[config.mk]
export PLATFORM = asap7
export DESIGN_NAME = pipe_hazard_ctrl
export DESIGN_NICKNAME = d
export VERILOG_FILES = /design/src/rtl/pipe_hazard_ctrl.sv
export SDC_FILE = /design/constraint.sdc
export NUM_CORES = 1
export LEC_CHECK = 0
export BUFFER_PORTS_ARGS = -buffer_cell BUFx2_ASAP7_75t_R
export CAP_MARGIN = 40
export CORE_MARGIN = 1
export CORE_UTILIZATION = 42
export CORNER = BC
export DETAILED_ROUTE_END_ITERATION = 7
export HOLD_SLACK_MARGIN = 2.0
export PLACE_DENSITY = 0.82
export RECOVER_POWER = 25
export SLEW_MARGIN = 20
export SYNTH_ARGS = -nofsm -noshare
export SYNTH_HDL_FRONTEND = slang
export SYNTH_SLANG_ARGS = --single-unit
[constraint.sdc]
# times in ps, capacitances in fF
create_clock -name clk -period 221 [get_ports clk]
set_clock_uncertainty 15 [all_clocks]
set_input_delay 44.2 -clock clk [delete_from_list [all_inputs] [get_ports clk]]
set_output_delay 44.2 -clock clk [all_outputs]
set_load 0.5 [all_outputs]
[src/rtl/pipe_hazard_ctrl.sv]
// Hazard controller: forwarding selects, load-use/branch stall-flush, multi-cycle multiply sequencing.
// Optional performance counters are built when HAZ_PERF_CNT_EN is defined.
module pipe_hazard_ctrl #(
   parameter int unsigned MUL_LAT = 4
) (
   input  logic        clk,
   input  logic        rst_n,
   input  logic [4:0]  Rs1D,
   input  logic [4:0]  Rs2D,
   input  logic [4:0]  Rs1E,
   input  logic [4:0]  Rs2E,
   input  logic [4:0]  RdE,
   input  logic [4:0]  RdM,
   input  logic [4:0]  RdW,
   input  logic        RegWriteM,
   input  logic        RegWriteW,
   input  logic        ResultSrcE0,
   input  logic        PCSrcE,
   input  logic        MulStartE,
   output logic        StallF,
   output logic        StallD,
   output logic        StallE,
   output logic        FlushD,
   output logic        FlushE,
   output logic        FlushM,
   output logic [1:0]  ForwardAE,
   output logic [1:0]  ForwardBE,
   output logic        MulBusy,
   output logic [15:0] StallCnt,
   output logic [15:0] FlushCnt
);

   typedef enum logic {IDLE, BUSY} state_t;

   localparam logic [3:0] CNT_INIT = 4'(MUL_LAT - 2);

   state_t     state_q, state_d;
   logic [3:0] cnt_q, cnt_d;
   logic       lw_stall, mul_start, mul_hold;

   function automatic logic [1:0] fwd_sel(input logic [4:0] rs, input logic [4:0] rd_m,
                                          input logic wr_m, input logic [4:0] rd_w,
                                          input logic wr_w);
      if (wr_m && (rd_m != 5'd0) && (rs == rd_m))      return 2'b10;
      else if (wr_w && (rd_w != 5'd0) && (rs == rd_w)) return 2'b01;
      else                                             return 2'b00;
   endfunction

   // NOTE: sequential state uses non-blocking assignments so every flop samples pre-edge values.
   always_ff @(posedge clk or negedge rst_n) begin
      if (!rst_n) begin
         state_q <= IDLE;
         cnt_q   <= 4'd0;
      end else begin
         state_q <= state_d;
         cnt_q   <= cnt_d;
      end
   end

   always_comb begin
      state_d = state_q;
      cnt_d   = cnt_q;
      case (state_q)
         IDLE: if (MulStartE && !PCSrcE) begin
            state_d = BUSY;
            cnt_d   = CNT_INIT;
         end
         BUSY: if (cnt_q == 4'd0) state_d = IDLE;
               else               cnt_d   = cnt_q - 4'd1;
         default: state_d = IDLE;
      endcase
   end

   assign lw_stall  = ResultSrcE0 && (RdE != 5'd0) && ((Rs1D == RdE) || (Rs2D == RdE));
   assign mul_start = (state_q == IDLE) && MulStartE && !PCSrcE;
   // The final BUSY cycle already follows idle rules so the next instruction advances.
   assign mul_hold  = (state_q == BUSY) && (cnt_q != 4'd0);

   // NOTE: every output gets a default first, so no path leaves a latch behind.
   always_comb begin
      StallF    = 1'b0;
      StallD    = 1'b0;
      StallE    = 1'b0;
      FlushD    = 1'b0;
      FlushE    = 1'b0;
      FlushM    = 1'b0;
      ForwardAE = 2'b00;
      ForwardBE = 2'b00;
      MulBusy   = 1'b0;
      if (rst_n) begin
         ForwardAE = fwd_sel(Rs1E, RdM, RegWriteM, RdW, RegWriteW);
         ForwardBE = fwd_sel(Rs2E, RdM, RegWriteM, RdW, RegWriteW);
         MulBusy   = (state_q == BUSY);
         if (mul_hold) begin
            StallF = 1'b1;
            StallD = 1'b1;
            StallE = 1'b1;
            FlushM = 1'b1;
         end else begin
            StallF = lw_stall || mul_start;
            StallD = lw_stall || mul_start;
            StallE = mul_start;
            FlushM = mul_start;
            FlushD = PCSrcE;
            FlushE = lw_stall || PCSrcE;
         end
      end
   end

`ifdef HAZ_PERF_CNT_EN
   logic [15:0] stall_cnt_q, stall_cnt_d, flush_cnt_q, flush_cnt_d;

   always_comb begin
      stall_cnt_d = stall_cnt_q;
      flush_cnt_d = flush_cnt_q;
      if (StallD && (stall_cnt_q != 16'hFFFF)) stall_cnt_d = stall_cnt_q + 16'd1;
      if (FlushD && (flush_cnt_q != 16'hFFFF)) flush_cnt_d = flush_cnt_q + 16'd1;
   end

   always_ff @(posedge clk or negedge rst_n) begin
      if (!rst_n) begin
         stall_cnt_q <= 16'h0000;
         flush_cnt_q <= 16'h0000;
      end else begin
         stall_cnt_q <= stall_cnt_d;
         flush_cnt_q <= flush_cnt_d;
      end
   end

   assign StallCnt = stall_cnt_q;
   assign FlushCnt = flush_cnt_q;
`else
   assign StallCnt = 16'h0000;
   assign FlushCnt = 16'h0000;
`endif

endmodule

==> results.json, run 1 <==
{
  "ir_worst_vdd_mv": 10.1,
  "reg2reg_slack_ps": 51,
  "endpoint_kind": "primary output",
  "cts_tree": "done",
  "synth_compound_area_frac": 0.0801,
  "cpPeakStageDelay_ps": 42,
  "crit_family": "simple AND/OR/NAND/NOR gates",
  "finalSetupViolCount": 3,
  "period_minus_slack_ps": 223,
  "h-tree-depth": 1,
  "critPathMaxFanout": 3,
  "period_share": 1.01,
  "r2r-end": "cnt_q[2]",
  "final.setup.worst_slack_ps": -1.67,
  "drv_slew": 0,
  "core_um2": 30.6,
  "clockBufferDepth": 2,
  "wl_m4_um": 49,
  "maxSlewHeadroom": 0.873,
  "timing.hold.ws_ps": 9.91,
  "slowest_stage": "DFFASRHQNx1",
  "diodes": 0,
  "place_ws_ps": 5.14,
  "drive_gt1_frac": 0.615,
  "cts-root-buf": "BUFx2",
  "initial_core_util": 0.452,
  "drc": 0,
  "die_w_um": 7.74,
  "overflow": 0,
  "grt_pass1_vias": 1265,
  "top_layer": "M5",
  "layout.nets": 225,
  "clk_latency_ps": 26,
  "finalHoldViolations": 0,
  "start_kind": "flop",
  "outcome": "finished, violations left",
  "fillers": 175,
  "synth_warnings": 1,
  "tns_ps": -3.67,
  "ant_nets": 0,
  "place.gp.congestion": 0.506,
  "synthXorXnorAreaFrac": 0.348,
  "required_ps": 162,
  "crit_buf_inv": 1,
  "arrival_ps": 163,
  "ioPinCount": 85,
  "crit_chain": "AND4x2 > OR2x2 > AND3x2 > AO21x2 > BUFx3",
  "syn-cell-area_um2": 13.8,
  "area_growth_pct": 37.0,
  "routed_via_density": 5.00,
  "dieArea_um2": 59.9,
  "vias": 1111,
  "routedWlPerCell_um": 1.48,
  "yosysUniqueCellTypes": 27,
  "drv_cap": 0,
  "port_buffers": 52,
  "power.leakage_nw": 12.2,
  "place_hpwl_um": 312,
  "reg2reg_depth": 6,
  "drtIter0Drc": 6,
  "powerDensity_nw_per_um2": 16100,
  "routed_wl_um": 328,
  "dp.cells": 213,
  "path_clk_slew_ps": 9,
  "avgSynthCellArea_um2": 0.119,
  "cts_buffers": 3,
  "m2_length_um": 82,
  "gr-usage-all-layers": 0.0674,
  "row_count": 20,
  "fmax_ghz": 4.49,
  "violations": "setup timing",
  "m3WireLength_um": 142,
  "yosysSeqAreaShare": 0.137,
  "synthAdderAreaFrac": 0,
  "synth_simple_gate_area_frac": 0.227,
  "synth_comb_area_leader": "XOR/XNOR gates",
  "crit_type": "flop to primary output",
  "cts.sinks": 5,
  "fin_cells": 222,
  "rsz0062_at_grt": "true",
  "synth_seq_cells": 5,
  "hp-class": "input port to asynchronous set/reset pin",
  "worstMarginPinSlew_ps": 40.6,
  "dr.pass1.iters": 2,
  "grt_first_pass_wirelength_um": 516,
  "syn_inst": 116,
  "r2r_start": "cnt_q[3]",
  "grt_max_degree": 8,
  "die_y_um": 7.74
}
placed cells by master, fill, tap and decap left out, types with 3 or more instances in the layout:
master / netlist / final
TIELOx1: 1 / 32
DFFASRHQNx1: 5 / 5
AND5x1: 5 / 5
TIEHIx1: 1 / 5
INVx1: 4 / 4
BUFx3: 0 / 11
BUFx2: 34 / 54
OA21x2: 5 / 5
OR3x1: 3 / 3
AND3x1: 5 / 5
NAND2x1: 3 / 3
XNOR2x2: 30 / 30
what timing repair did:
| action | 4_1_cts | 5_1_grt |
|---|---|---|
| setup buffers | 2 | 2 |
| gates resized for setup | 3 | 1 |
| hold buffers | 1 | 0 |
| pin swaps | 1 | 1 |
| hold endpoints to repair | 2 | 0 |
| endpoints found under the setup margin | 3 | 3 |
| cloned | 0 | 0 |
cells in the mapped netlist, drive strengths merged:
| master | instances | area share |
|---|---|---|
| AND2 | 3 | 0.023 |
| AND3 | 6 | 0.039 |
| AND4 | 3 | 0.023 |
| AND5 | 5 | 0.042 |
| AO21 | 1 | 0.0074 |
| BUF | 35 | 0.19 |
| DFFASRHQN | 5 | 0.14 |
| INV | 4 | 0.013 |
| NAND2 | 4 | 0.030 |
| OA21 | 5 | 0.037 |
| OA211 | 1 | 0.0084 |
| OAI21 | 2 | 0.017 |
| OAI22 | 1 | 0.011 |
| OR2 | 2 | 0.019 |
| OR3 | 4 | 0.026 |
| OR4 | 1 | 0.0074 |
| OR5 | 2 | 0.017 |
| TIEHI | 1 | 0.0032 |
| TIELO | 1 | 0.0032 |
| XNOR2 | 30 | 0.35 |
per-stage QoR:
stage | area [um^2] | total power, mW | utilization
final | 19.0 | 0.306 | 0.619
after global routing | 19.0 | 0.317 | 0.619
after CTS | 18.7 | 0.297 | 0.611
after detailed placement | 18.1 | 0.251 | 0.592
after global placement | 18.1 | 0.248 | 0.592
after floorplan | 15.4 | 0.210 | -
flip-flops by register name (all words and copies together) (netlist names):
name	flops
cnt_q	4
state_q	1
power by group:
| part | leakage, nW | internal (mW) | total [mW] | switching [mW] |
|---|---|---|---|---|
| logic | 11.5 | 0.131 | 0.213 | 0.0824 |
| registers | 0.552 | 0.0442 | 0.0544 | 0.0102 |
| clock network | 0.174 | 0.0237 | 0.0379 | 0.0142 |
worst register-to-register path, stage delays in order (launching register included):
cell and delay, ps:
DFFASRHQNx1 42, AND4x2 32, OAI22x1 13, BUFx3 17
BUFx3 14, OA21x2 14, OAI21x1 8
per-layer routing:
layer | GRT usage | vias up
M1 | - | 452
M2 | 0.0991 | 510
M3 | 0.125 | 98
M4 | 0.0441 | 51
M5 | 0.0694 | 0
M6 | 0 | 0
M7 | 0 | -
cell families after synthesis:
group           after synthesis
buf+inv                      39
xor+xnor                     30
simple gates                 30
other cells                   2
compound gates               10
flops                         5
area by class of cell:
class	instances	area, um^2	share of cell area
Sequential cell	5	1.90	0.100
Tie cell	37	1.62	0.0854
Tap cell	40	1.17	0.0615
Inverter	4	0.175	0.00923
Multi-Input combinational cell	70	9.05	0.478
Timing Repair Buffer	62	4.75	0.251
Clock buffer	4	0.292	0.0154
how the worst max path moves through the flow:
stage / slack [ps] / startpoint / endpoint / cells after the start
final: -2 / cnt_q[3] / FlushE / 5
after global routing: -6 / cnt_q[3] / StallF / 5
after CTS: -2 / cnt_q[3] / FlushE / 5
after detailed placement: 5 / RdE[4] / StallF / 6
after global placement: 6 / RdE[4] / StallD / 6
after floorplan: 15 / cnt_q[0] / StallF / 5
Power figures use the tool's default switching activity.
==> run 2: changes to the inputs <==
- GPL_TIMING_DRIVEN: not set -> 0
==> results.json, run 2 (synthesized netlist as in run 1, its figures left out) <==
{
  "port_buffers": 52,
  "critPathMaxFanout": 4,
  "cts.sinks": 5,
  "layout_commonest_cell": "BUFx2",
  "dr.pass1.iters": 2,
  "crit_chain": "AND4x2 > OAI22x1 > AND2x4 > OR2x6 > BUFx6f > BUFx6f",
  "post-route-util": 0.699,
  "final_cell_area_um2": 21.4,
  "grt_pass1_vias": 1328,
  "place_hpwl_um": 317,
  "cts_buffers": 3,
  "biggestRegsByFlops": "cnt_q x4, state_q x1",
  "initial_core_util": 0.452,
  "rsz0062_at_grt": "true",
  "die_y_um": 7.74,
  "cts_tree": "done",
  "violations": "setup timing",
  "ant_nets": 0,
  "maxSlewHeadroom": 0.886,
  "m4_usage": 0.0434,
  "powerDensity_nw_per_um2": 15500,
  "period_share": 1.07,
  "area_growth_pct": 54.7,
  "path_clk_slew_ps": 9,
  "grt_max_degree": 13,
  "tns_ps": -45.9,
  "cts-root-buf": "BUFx2",
  "routed_via_density": 4.93,
  "arrival_ps": 178,
  "fmax_ghz": 4.21,
  "routedWlPerCell_um": 1.37,
  "fillers": 178,
  "drtIter0Drc": 19,
  "hold_buffers": 0,
  "h-tree-depth": 1,
  "die_w_um": 7.74,
  "hp-class": "input port to asynchronous set/reset pin",
  "final.setup.worst_slack_ps": -16.3,
  "busiest_layer": "M3",
  "power.leakage_nw": 14.5,
  "outcome": "finished, violations left",
  "regMostFlops": "cnt_q",
  "crit_type": "flop to primary output",
  "slowest_stage": "DFFASRHQNx1",
  "crit_top_cell": "BUFx6f",
  "routed_wl_um": 347,
  "finalSetupViolCount": 5,
  "clockBufferDepth": 2,
  "final_cell_mix": "BUFx2, TIELOx1, XNOR2x2",
  "vias": 1251,
  "worstMarginPinSlew_ps": 36.6,
  "gr-usage-all-layers": 0.0722,
  "timing.hold.ws_ps": 3.04,
  "cpPeakStageDelay_ps": 48,
  "largest_reg_flops": 4,
  "endpoint_kind": "primary output",
  "drive_gt1_frac": 0.673,
  "place_area_um2": 20.3,
  "place.gp.congestion": 0.503,
  "drc": 0,
  "drv_slew": 0,
  "finalHoldViolations": 0,
  "clk_latency_ps": 26,
  "core_um2": 30.6,
  "diodes": 0,
  "row_count": 20,
  "drv_cap": 0,
  "required_ps": 162,
  "grt_first_pass_wirelength_um": 554,
  "gr-usage-m2": 0.117,
  "ioPinCount": 85,
  "ir_worst_vdd_mv": 14.8,
  "overflow": 0,
  "start_kind": "flop",
  "dieArea_um2": 59.9,
  "period_minus_slack_ps": 237,
  "grtUsagem3": 0.134,
  "layout.nets": 257
}
-- run 2: cell count changes in the layout (fill, tap and decap cells not counted), sizes merged --
cell,previous run,this run
BUF,66,98
-- run 2: final cells by class --
cell class / instances / area, um^2 / share of cell area
multi-input cells: 70 / 9.05 / 0.423
repair buffers: 59 / 4.51 / 0.210
plain buffers: 35 / 2.70 / 0.126
flip-flops and latches: 5 / 1.90 / 0.0886
tie cells: 37 / 1.62 / 0.0756
well taps: 40 / 1.17 / 0.0545
clock buffers: 4 / 0.292 / 0.0136
inverters: 4 / 0.175 / 0.00817
-- run 2: report_power, final --
group,internal [mW],switching (mW),total (mW)
Clock,0.0237,0.0140,0.0377
Combinational,0.152,0.0904,0.242
Sequential,0.0442,0.00777,0.0520
Total,0.220,0.112,0.332
-- run 2: what timing repair did --
action | CTS | global route
cloned | 0 | 0
setup buffers | 4 | 3
pin swaps | 4 | 1
gates resized for setup | 5 | 1
endpoints found under the setup margin | 6 | 6
-- run 2: path summary, 6_finish.rpt --
kind	startpoint	end	slack, ps	depth (start not counted)
max	cnt_q[1]	StallF	-16	6
min	rst_n	cnt_q[0]	3	1
max reg2reg	cnt_q[1]	cnt_q[2]	57	5
min reg2reg	cnt_q[0]	cnt_q[0]	37	2
max in group asynchronous	rst_n	state_q	177	1
min in group clk	PCSrcE	state_q	29	3
-- run 2: per-stage QoR --
| step | total power, mW | std cells | setup slack, ps |
|---|---|---|---|
| 2_1_floorplan | 0.210 | 151 | 15.5 |
| 3_3_place_gp | 0.257 | 243 | -6.18 |
| 3_5_place_dp | 0.260 | 243 | -7.29 |
| 4_1_cts | 0.326 | 251 | -18.0 |
| 5_1_grt | 0.345 | 254 | -20.6 |
| 6_report | 0.332 | 254 | -16.3 |
-- run 2: worst max-delay path, delay by kind of cell (launching register included) --
kind,cells,cell delay (ps)
AND/OR/NAND/NOR,3,67
flip-flops,1,48
buffers and inverters,2,22
AO/OA/AOI/OAI,1,13
-- run 2: layer usage --
metal,wire length (um),share of wire
M7,0,0
M6,0,0
M5,52,0.15
M4,48,0.14
M3,150,0.43
M2,95,0.27
==> run 3: changes to the inputs <==
- GPL_ROUTABILITY_DRIVEN: not set -> 0
- SKIP_CTS_REPAIR_TIMING: not set -> 1
==> results.json, run 3 (synthesized netlist as in run 1, its figures left out) <==
{
  "finalHoldViolations": 0,
  "crit_type": "flop to primary output",
  "period_minus_slack_ps": 240,
  "endpoint_kind": "primary output",
  "powerDensity_nw_per_um2": 16000,
  "die_y_um": 7.74,
  "layout_commonest_cell": "BUFx2",
  "routed_via_density": 4.81,
  "startpoint": "cnt_q[2]",
  "ir_worst_vdd_mv": 14.1,
  "tns_ps": -71.0,
  "overflow": 0,
  "finalSetupViolCount": 6,
  "swShare": 0.333,
  "crit_family": "simple AND/OR/NAND/NOR gates",
  "path_clk_slew_ps": 9,
  "cts_tree": "done",
  "place_hpwl_um": 317,
  "cts_buffers": 3,
  "start_kind": "flop",
  "initial_core_util": 0.452,
  "violations": "setup timing",
  "grt_max_degree": 13,
  "arrival_ps": 181,
  "period_share": 1.09,
  "grt_pass1_vias": 1292,
  "place_area_um2": 20.3,
  "rsz0062_at_grt": "true",
  "ioPinCount": 85,
  "cts.sinks": 5,
  "port_buffers": 52,
  "grt_first_pass_wirelength_um": 534,
  "hp-class": "input port to asynchronous set/reset pin",
  "row_count": 20,
  "crit_top_cell": "BUFx6f",
  "area_growth_pct": 55.3,
  "die_w_um": 7.74,
  "gr-usage-m2": 0.113,
  "dieArea_um2": 59.9,
  "required_ps": 162,
  "gr-usage-all-layers": 0.0698,
  "cts-root-buf": "BUFx2",
  "largest_reg_flops": 4,
  "post-route-util": 0.702,
  "drv_cap": 0,
  "ant_nets": 0,
  "m4_usage": 0.0448,
  "crit_chain": "AND4x2 > OAI22x1 > AND2x4 > OR2x6 > BUFx6f > BUFx6f",
  "fmax_ghz": 4.17,
  "layout.nets": 258,
  "routed_wl_um": 342,
  "routedWlPerCell_um": 1.34,
  "p_comb_frac": 0.741,
  "grtUsagem3": 0.126,
  "regMostFlops": "cnt_q",
  "cpPeakStageDelay_ps": 48,
  "h-tree-depth": 1,
  "place_ws_ps": -7.29,
  "internal_power_mw": 0.229,
  "critPathMaxFanout": 4,
  "drive_gt1_frac": 0.674,
  "crit_buf_inv": 2,
  "power_mw": 0.343,
  "fillers": 183,
  "power_frac_seq": 0.150,
  "final_cell_area_um2": 21.5,
  "power.leakage_nw": 14.5,
  "slowest_stage": "DFFASRHQNx1",
  "drv_slew": 0,
  "drtIter0Drc": 16,
  "final.setup.worst_slack_ps": -19.1,
  "biggestRegsByFlops": "cnt_q x4, state_q x1",
  "busiest_layer": "M3",
  "worstMarginPinSlew_ps": 35.5,
  "clk_latency_ps": 26,
  "outcome": "finished, violations left",
  "r2r_start": "cnt_q[2]",
  "drc": 0,
  "diodes": 0,
  "final_cell_mix": "BUFx2, TIELOx1, XNOR2x2",
  "clockBufferDepth": 2,
  "dr.pass1.iters": 2,
  "maxSlewHeadroom": 0.889,
  "vias": 1226,
  "core_um2": 30.6,
  "power.switching_mw": 0.114,
  "p_clk_frac": 0.110
}
run 3: area by class of cell:
type	count	area, um^2	area share
buffer	35	2.70	0.126
clock buffer	4	0.292	0.0136
inverter	4	0.175	0.00814
multi-input combinational	70	9.05	0.421
sequential	5	1.90	0.0882
tap	40	1.17	0.0543
tie	37	1.62	0.0753
timing repair buffer	60	4.59	0.214
run 3: power by group through the flow:
stage          Clock (mW)  Sequential [mW]  Combinational, mW
6_report           0.0376           0.0514              0.254
5_1_grt            0.0398           0.0521              0.264
4_1_cts            0.0381           0.0553              0.204
3_5_place_dp            0           0.0558              0.204
3_3_place_gp            0           0.0554              0.201
2_1_floorplan           0           0.0544              0.155
run 3: worst register-to-register path, delay by kind of cell (launching register included):
kind	cells	stage delay, ps
AND/OR/NAND/NOR	1	31
AO/OA/AOI/OAI	3	37
buffers and inverters	1	18
flip-flops	1	48
run 3: metrics by stage:
stage | hold WS, ps | cells
detailed placement | 27.9 | 243
CTS | 2.48 | 247
floorplan | 12.3 | 151
finish | 2.35 | 255
global placement | 26.6 | 243
global route | 2.09 | 255
run 3: path summary, 6_finish.rpt:
| check | slack, ps | depth (start not counted) | to |
|---|---|---|---|
| hold / removal | 2 | 1 | cnt_q[0] |
| max in group asynchronous | 178 | 1 | state_q |
| setup / recovery | -19 | 6 | StallF |
| hold reg to reg | 37 | 2 | cnt_q[2] |
| min in group clk | 30 | 3 | state_q |
| setup reg to reg | 59 | 5 | cnt_q[2] |
run 3: routing by layer:
metal	routed length [um]	vias up	share of wire
M1	-	518	-
M2	96	553	0.28
M3	146	105	0.43
M4	47	50	0.14
M5	52	0	0.15
M6	0	0	0
M7	0	-	0
